### config.mk
export PLATFORM = asap7
export DESIGN_NAME = pipelined_datapath
export DESIGN_NICKNAME = d
export VERILOG_FILES = /design/src/rtl/pipelined_datapath.sv
export SDC_FILE = /design/constraint.sdc
export NUM_CORES = 2
export LEC_CHECK = 0
export ABC_AREA = 1
export ABC_CLOCK_PERIOD_IN_PS = 775
export BUFFER_PORTS_ARGS = -buffer_cell BUFx4_ASAP7_75t_R
export CAP_MARGIN = 20
export CELL_PAD_IN_SITES_DETAIL_PLACEMENT = 1
export CELL_PAD_IN_SITES_GLOBAL_PLACEMENT = 1
export CORE_MARGIN = 1.2
export CORE_UTILIZATION = 40
export CORNER = TC
export DETAILED_ROUTE_END_ITERATION = 10
export GPL_ROUTABILITY_DRIVEN = 0
export PLACE_DENSITY = 0.72
export SKIP_CTS_REPAIR_TIMING = 1
export SLEW_MARGIN = 40
export SYNTH_ARGS = -nofsm -noshare
export SYNTH_HDL_FRONTEND = slang
export SYNTH_SLANG_ARGS = --single-unit
export TNS_END_PERCENT = 20
### constraint.sdc
# times in ps, capacitances in fF
create_clock -name clk -period 775 [get_ports clk]
set_input_delay 77.5 -clock clk [delete_from_list [all_inputs] [get_ports clk]]
set_output_delay 77.5 -clock clk [all_outputs]
set_load 2 [all_outputs]
### src/rtl/pipelined_datapath.sv
// Three-stage datapath: combinational issue/forwarding, registered EX (ALU inputs),
// registered WB (result + register bank write). Full EX/WB operand forwarding.
module pipelined_datapath #(
    parameter int WIDTH    = 32,
    parameter int NREGS    = 32,
    parameter int ZERO_REG = 1,
    localparam int AW      = $clog2(NREGS)
) (
    input  logic             clk,
    input  logic             reset,
    input  logic             in_valid,
    output logic             in_ready,
    input  logic             stall,
    input  logic [3:0]       op,
    input  logic [AW-1:0]    addr_a,
    input  logic [AW-1:0]    addr_b,
    input  logic [AW-1:0]    addr_d,
    input  logic [WIDTH-1:0] immed,
    input  logic             y_sel,
    input  logic             write,
    output logic [WIDTH-1:0] a_out,
    output logic [WIDTH-1:0] b_out,
    output logic             out_valid,
    output logic [WIDTH-1:0] w_out,
    output logic [AW-1:0]    out_addr
);
    localparam int SW = $clog2(WIDTH);

    logic [WIDTH-1:0] regs [NREGS];

    logic             ex_valid;
    logic [3:0]       ex_op;
    logic [WIDTH-1:0] ex_a;
    logic [WIDTH-1:0] ex_y;
    logic [AW-1:0]    ex_addr;
    logic             ex_write;

    logic             wb_valid;
    logic [WIDTH-1:0] wb_result;
    logic [AW-1:0]    wb_addr;
    logic             wb_write;

    logic [WIDTH-1:0] alu_result;
    logic [SW-1:0]    sh;
    logic [AW-1:0]    rd_addr [2];
    logic [WIDTH-1:0] rd_data [2];
    logic [WIDTH-1:0] y_val;

    // Handshake: an instruction is taken on a rising edge where in_valid && in_ready;
    // in_ready is simply !stall, and the issuer must hold its fields until taken.
    assign in_ready = !stall;

    assign rd_addr[0] = addr_a;
    assign rd_addr[1] = addr_b;

    // EX is the younger result, so it outranks WB; register 0 overrides everything.
    always_comb begin
        for (int i = 0; i < 2; i++) begin
            rd_data[i] = regs[rd_addr[i]];
            if (ex_valid && ex_write && ex_addr == rd_addr[i]) begin
                rd_data[i] = alu_result;
            end else if (wb_valid && wb_write && wb_addr == rd_addr[i]) begin
                rd_data[i] = wb_result;
            end
            if (ZERO_REG != 0 && rd_addr[i] == '0) begin
                rd_data[i] = '0;
            end
        end
    end

    assign a_out = rd_data[0];
    assign b_out = rd_data[1];
    assign y_val = y_sel ? rd_data[1] : immed;

    always_comb begin
        alu_result = '0;
        sh         = ex_y[SW-1:0];
        case (ex_op)
            4'd0:    alu_result = ex_a + ex_y;
            4'd1:    alu_result = ex_a - ex_y;
            4'd2:    alu_result = ex_a & ex_y;
            4'd3:    alu_result = ex_a | ex_y;
            4'd4:    alu_result = ex_a ^ ex_y;
            4'd5:    alu_result = ex_a << sh;
            4'd6:    alu_result = ex_a >> sh;
            4'd7:    alu_result = $signed(ex_a) >>> sh;
            4'd8:    alu_result = {{(WIDTH-1){1'b0}}, $signed(ex_a) < $signed(ex_y)};
            4'd9:    alu_result = {{(WIDTH-1){1'b0}}, ex_a < ex_y};
            4'd10:   alu_result = ex_y;
            default: alu_result = '0;
        endcase
    end

    always_ff @(posedge clk or negedge reset) begin
        if (!reset) begin
            ex_valid  <= 1'b0;
            ex_op     <= '0;
            ex_a      <= '0;
            ex_y      <= '0;
            ex_addr   <= '0;
            ex_write  <= 1'b0;
            wb_valid  <= 1'b0;
            wb_result <= '0;
            wb_addr   <= '0;
            wb_write  <= 1'b0;
            for (int i = 0; i < NREGS; i++) begin
                regs[i] <= '0;
            end
        end else if (!stall) begin
            ex_valid  <= in_valid;
            ex_op     <= op;
            ex_a      <= rd_data[0];
            ex_y      <= y_val;
            ex_addr   <= addr_d;
            ex_write  <= write;
            wb_valid  <= ex_valid;
            wb_result <= alu_result;
            wb_addr   <= ex_addr;
            wb_write  <= ex_write;
            if (wb_valid && wb_write && !(ZERO_REG != 0 && wb_addr == '0)) begin
                regs[wb_addr] <= wb_result;
            end
        end
    end

    assign out_valid = wb_valid;
    assign w_out     = wb_result;
    assign out_addr  = wb_addr;

endmodule

==> results.sh <==
export IMPL_status="finished, final reports clean"
export IMPL_critPathRequiredTime_ps=698
export IMPL_antenna_cells=0
export IMPL_drive_gt1_share_pct=11.8
export IMPL_yosys_cell_count_top_type="AO21x1"
export IMPL_synth_common_cells="AO21x1 (2731), NOR2x1 (1524), DFFASRHQNx1 (1106), BUFx2 (819), NAND2x1 (617)"
export IMPL_dieWidth_microns=57.5
export IMPL_grt_pass1_vias=88400
export IMPL_clkTransAtPathRegs_ps=16
export IMPL_fp_row_count=203
export IMPL_pwr_density_cell_nw_per_um2=4650
export IMPL_vias=102000
export IMPL_async_flop_share_pct=100
export IMPL_path_delay_family="simple AND/OR/NAND/NOR gates"
export IMPL_grt_pass1_wl_microns=61800
export IMPL_clock_root_buffer="BUFx16f"
export IMPL_yosysSeqAreaShare_pct=34.5
export IMPL_avgViaCountPerCell=9.03
export IMPL_path_buf_inv=5
export IMPL_finalNonFillerCells=11200
export IMPL_fin_nets=10600
export IMPL_fin_crit_ps=757
export IMPL_route_m4_wl_microns=6430
export IMPL_setup_violations=0
export IMPL_cp_common_cell="NOR2x1"
export IMPL_post_route_period_util_pct=97.6
export IMPL_setup_tns_ps=0
export IMPL_cp_start_kind="flop"
export IMPL_area_growth_pct=8.95
export IMPL_max_cap_violations=0
export IMPL_max_slew_margin_rel_pct=27.0
export IMPL_cpPeakStageDelay_ps=108
export IMPL_critPathKind="flop to output pin"
export IMPL_ioPinCount=160
export IMPL_wl_m2_microns=14800
export IMPL_min_delay_path_class="input pin to flop"
export IMPL_dp_cells=11000
export IMPL_wl_m3_microns=21800
export IMPL_synth_top_cell_area_share_pct=34.5
export IMPL_grt_overflow=0
export IMPL_wl_microns=44700
export IMPL_clk_latency_ps=113
export IMPL_grt_max_degree=133
export IMPL_hold_viol_final=0
export IMPL_syn_inst=9789
export IMPL_crit_fanout=17
export IMPL_cts_max_level=3
export IMPL_grt_use_total_pct=15.7
export IMPL_cpMaxStageDelayCell="DFFASRHQNx1"
export IMPL_wl_per_cell_microns=3.97
export IMPL_hold_slack_ps=7.33
export IMPL_cts_made_buffers=69
export IMPL_clock_sinks=1106
export IMPL_ys_flop_type="DFFASRHQNx1"
export IMPL_ys_seq_elements=1106
export IMPL_yosysTopAreaCell="DFFASRHQNx1"
export IMPL_end_kind="output pin"
export IMPL_cts_buffer_depth=3
export IMPL_drtAntennaViolNets=0
export IMPL_port_buffer_count=159
export IMPL_dieArea_sq_um=3310
export IMPL_synth_warnings=1
export IMPL_fin_worst_skew_ps=18.9
export IMPL_avgSynthCellArea_sq_um=0.124
export IMPL_cts_tree="done"
export IMPL_cp_cell_sequence="NAND2x1, NOR2x1, BUFx3, INVx2, OR3x1, INVx1, OR3x1, NOR2x1, NAND2x1, NOR2x1, NOR2x1, OAI21x1, INVx1, BUFx4"
export IMPL_dp_final_hpwl_microns=29600
export IMPL_cp_data_arrival_time_ps=679
export IMPL_netlist_top_cells_area="DFFASRHQNx1 (35%), AO21x1 (20%), NOR2x1 (11%), AOI21x1 (5.8%), OAI21x1 (5.1%)"
export IMPL_core_area_sq_um=3020
export IMPL_synth_distinct_cells=43
export IMPL_tightest_slew_ps=233
export IMPL_firstDrtPassIters=4
export IMPL_rsz0062_at_grt="false"
export IMPL_slew_viol_final=0
export IMPL_synth_area_sq_um=1210
export IMPL_die_height_microns=57.5
export IMPL_start_util_pct=40.3
export IMPL_p_total_mw=6.16
export IMPL_drc_errors=0
export IMPL_p_leak_nw=991
export IMPL_fmax_ghz=1.32
export IMPL_first_iter_violations=2186
export IMPL_peakVddDrop_mv=2.23
## final timing paths
| check | slack [ps] | to | cells past startpoint | start |
|---|---|---|---|---|
| setup / recovery | 18 | a_out[2] | 14 | ex_op[0] |
| hold / removal | 7 | ex_y[16] | 3 | immed[16] |
| setup reg to reg | 214 | ex_y[9] | 13 | ex_y[0] |
| hold reg to reg | 62 | w_out[1] | 1 | w_out[1] |
| max in group asynchronous | 441 | ex_y[17] | 7 | reset |
| min in group asynchronous | 11 | regs[388] | 3 | reset |
## logic make-up (layout without fill, tap and decap cells)
group                      Yosys count  in the layout  synth area share [%]
buffers and inverters             1424           1165                  7.55
xor gates and xnor gates            59             59                 0.779
other                                1           1106               0.00360
DFF                               1106           1106                  34.5
adders and majority gates           10             10                 0.120
and+or+nand+nor                   2887           2887                  21.6
AOI/OAI and AO/OA                 4302           4302                  35.5
## placed cells by master (no fill, tap or decap), types with 15 or more instances in the layout
cell            n
INVx3          17
AOI22x1        25
NAND3x1        57
INVx1         469
XOR2x2         41
AND3x1        244
OAI21x1       536
NAND2x1       617
BUFx2          48
AO221x1        20
AOI211x1      129
OR3x1          74
BUFx16f        19
AOI21x1       608
NOR2x1       1524
NOR2x2         27
AND2x2        272
NAND2x2        29
BUFx24         98
AO32x1         71
TIEHIx1      1106
BUFx3         140
DFFASRHQNx1  1106
OR2x2          15
AO21x1       2731
XNOR2x2        18
BUFx4         154
BUFx6f        101
OA21x2        137
NOR3x1         19
BUFx10         31
INVx2          31
AOI221x1       15
## sequential cells by signal, indices dropped and copies added, names as in the netlist
name / count
wb_write: 1
ex_valid: 1
ex_op: 4
ex_a: 32
w_out: 32
out_addr: 5
regs: 992
out_valid: 1
ex_addr: 5
ex_write: 1
ex_y: 32
## routing by layer
metal  vias up  track usage [%]  part of all wire, %
M1       33600                -                    -
M2       58900             35.1                   33
M3        8331             32.3                   49
M4         722             5.37                   14
M5          12             3.62                  3.6
M6           2           0.0279                0.067
M7           -           0.0483                0.036
## layout make-up
type	count	area, sq um
fill	19100	1690
multi-input combinational	7258	704
sequential	1106	419
timing repair buffer	519	72.1
tie	1106	48.4
clock buffer	106	35.6
inverter	520	24.0
tap	611	17.8
clock inverter	20	2.64
## tightest hold or removal path, delay by kind of cell
family          cells  cell delay (ps)
compound gates      2               26
buf+inv             1               22
## power breakdown
part           leakage (nW)  switching [mW]  internal (mW)
clock network          59.3           0.674           1.03
registers               223           0.296           1.90
logic                   709            1.35          0.900
total                   991            2.32           3.83
## through the flow
stage | worst slack, ps | instance area (sq um) | util, %
floorplan | 253 | 1260 | -
global placement | 143 | 1260 | 41.7
detailed placement | 138 | 1260 | 41.9
CTS | 13.0 | 1300 | 43.2
global route | 9.50 | 1320 | 43.9
finish | 18.4 | 1320 | 43.9
Note: power is estimated with default switching activity, not from simulation.
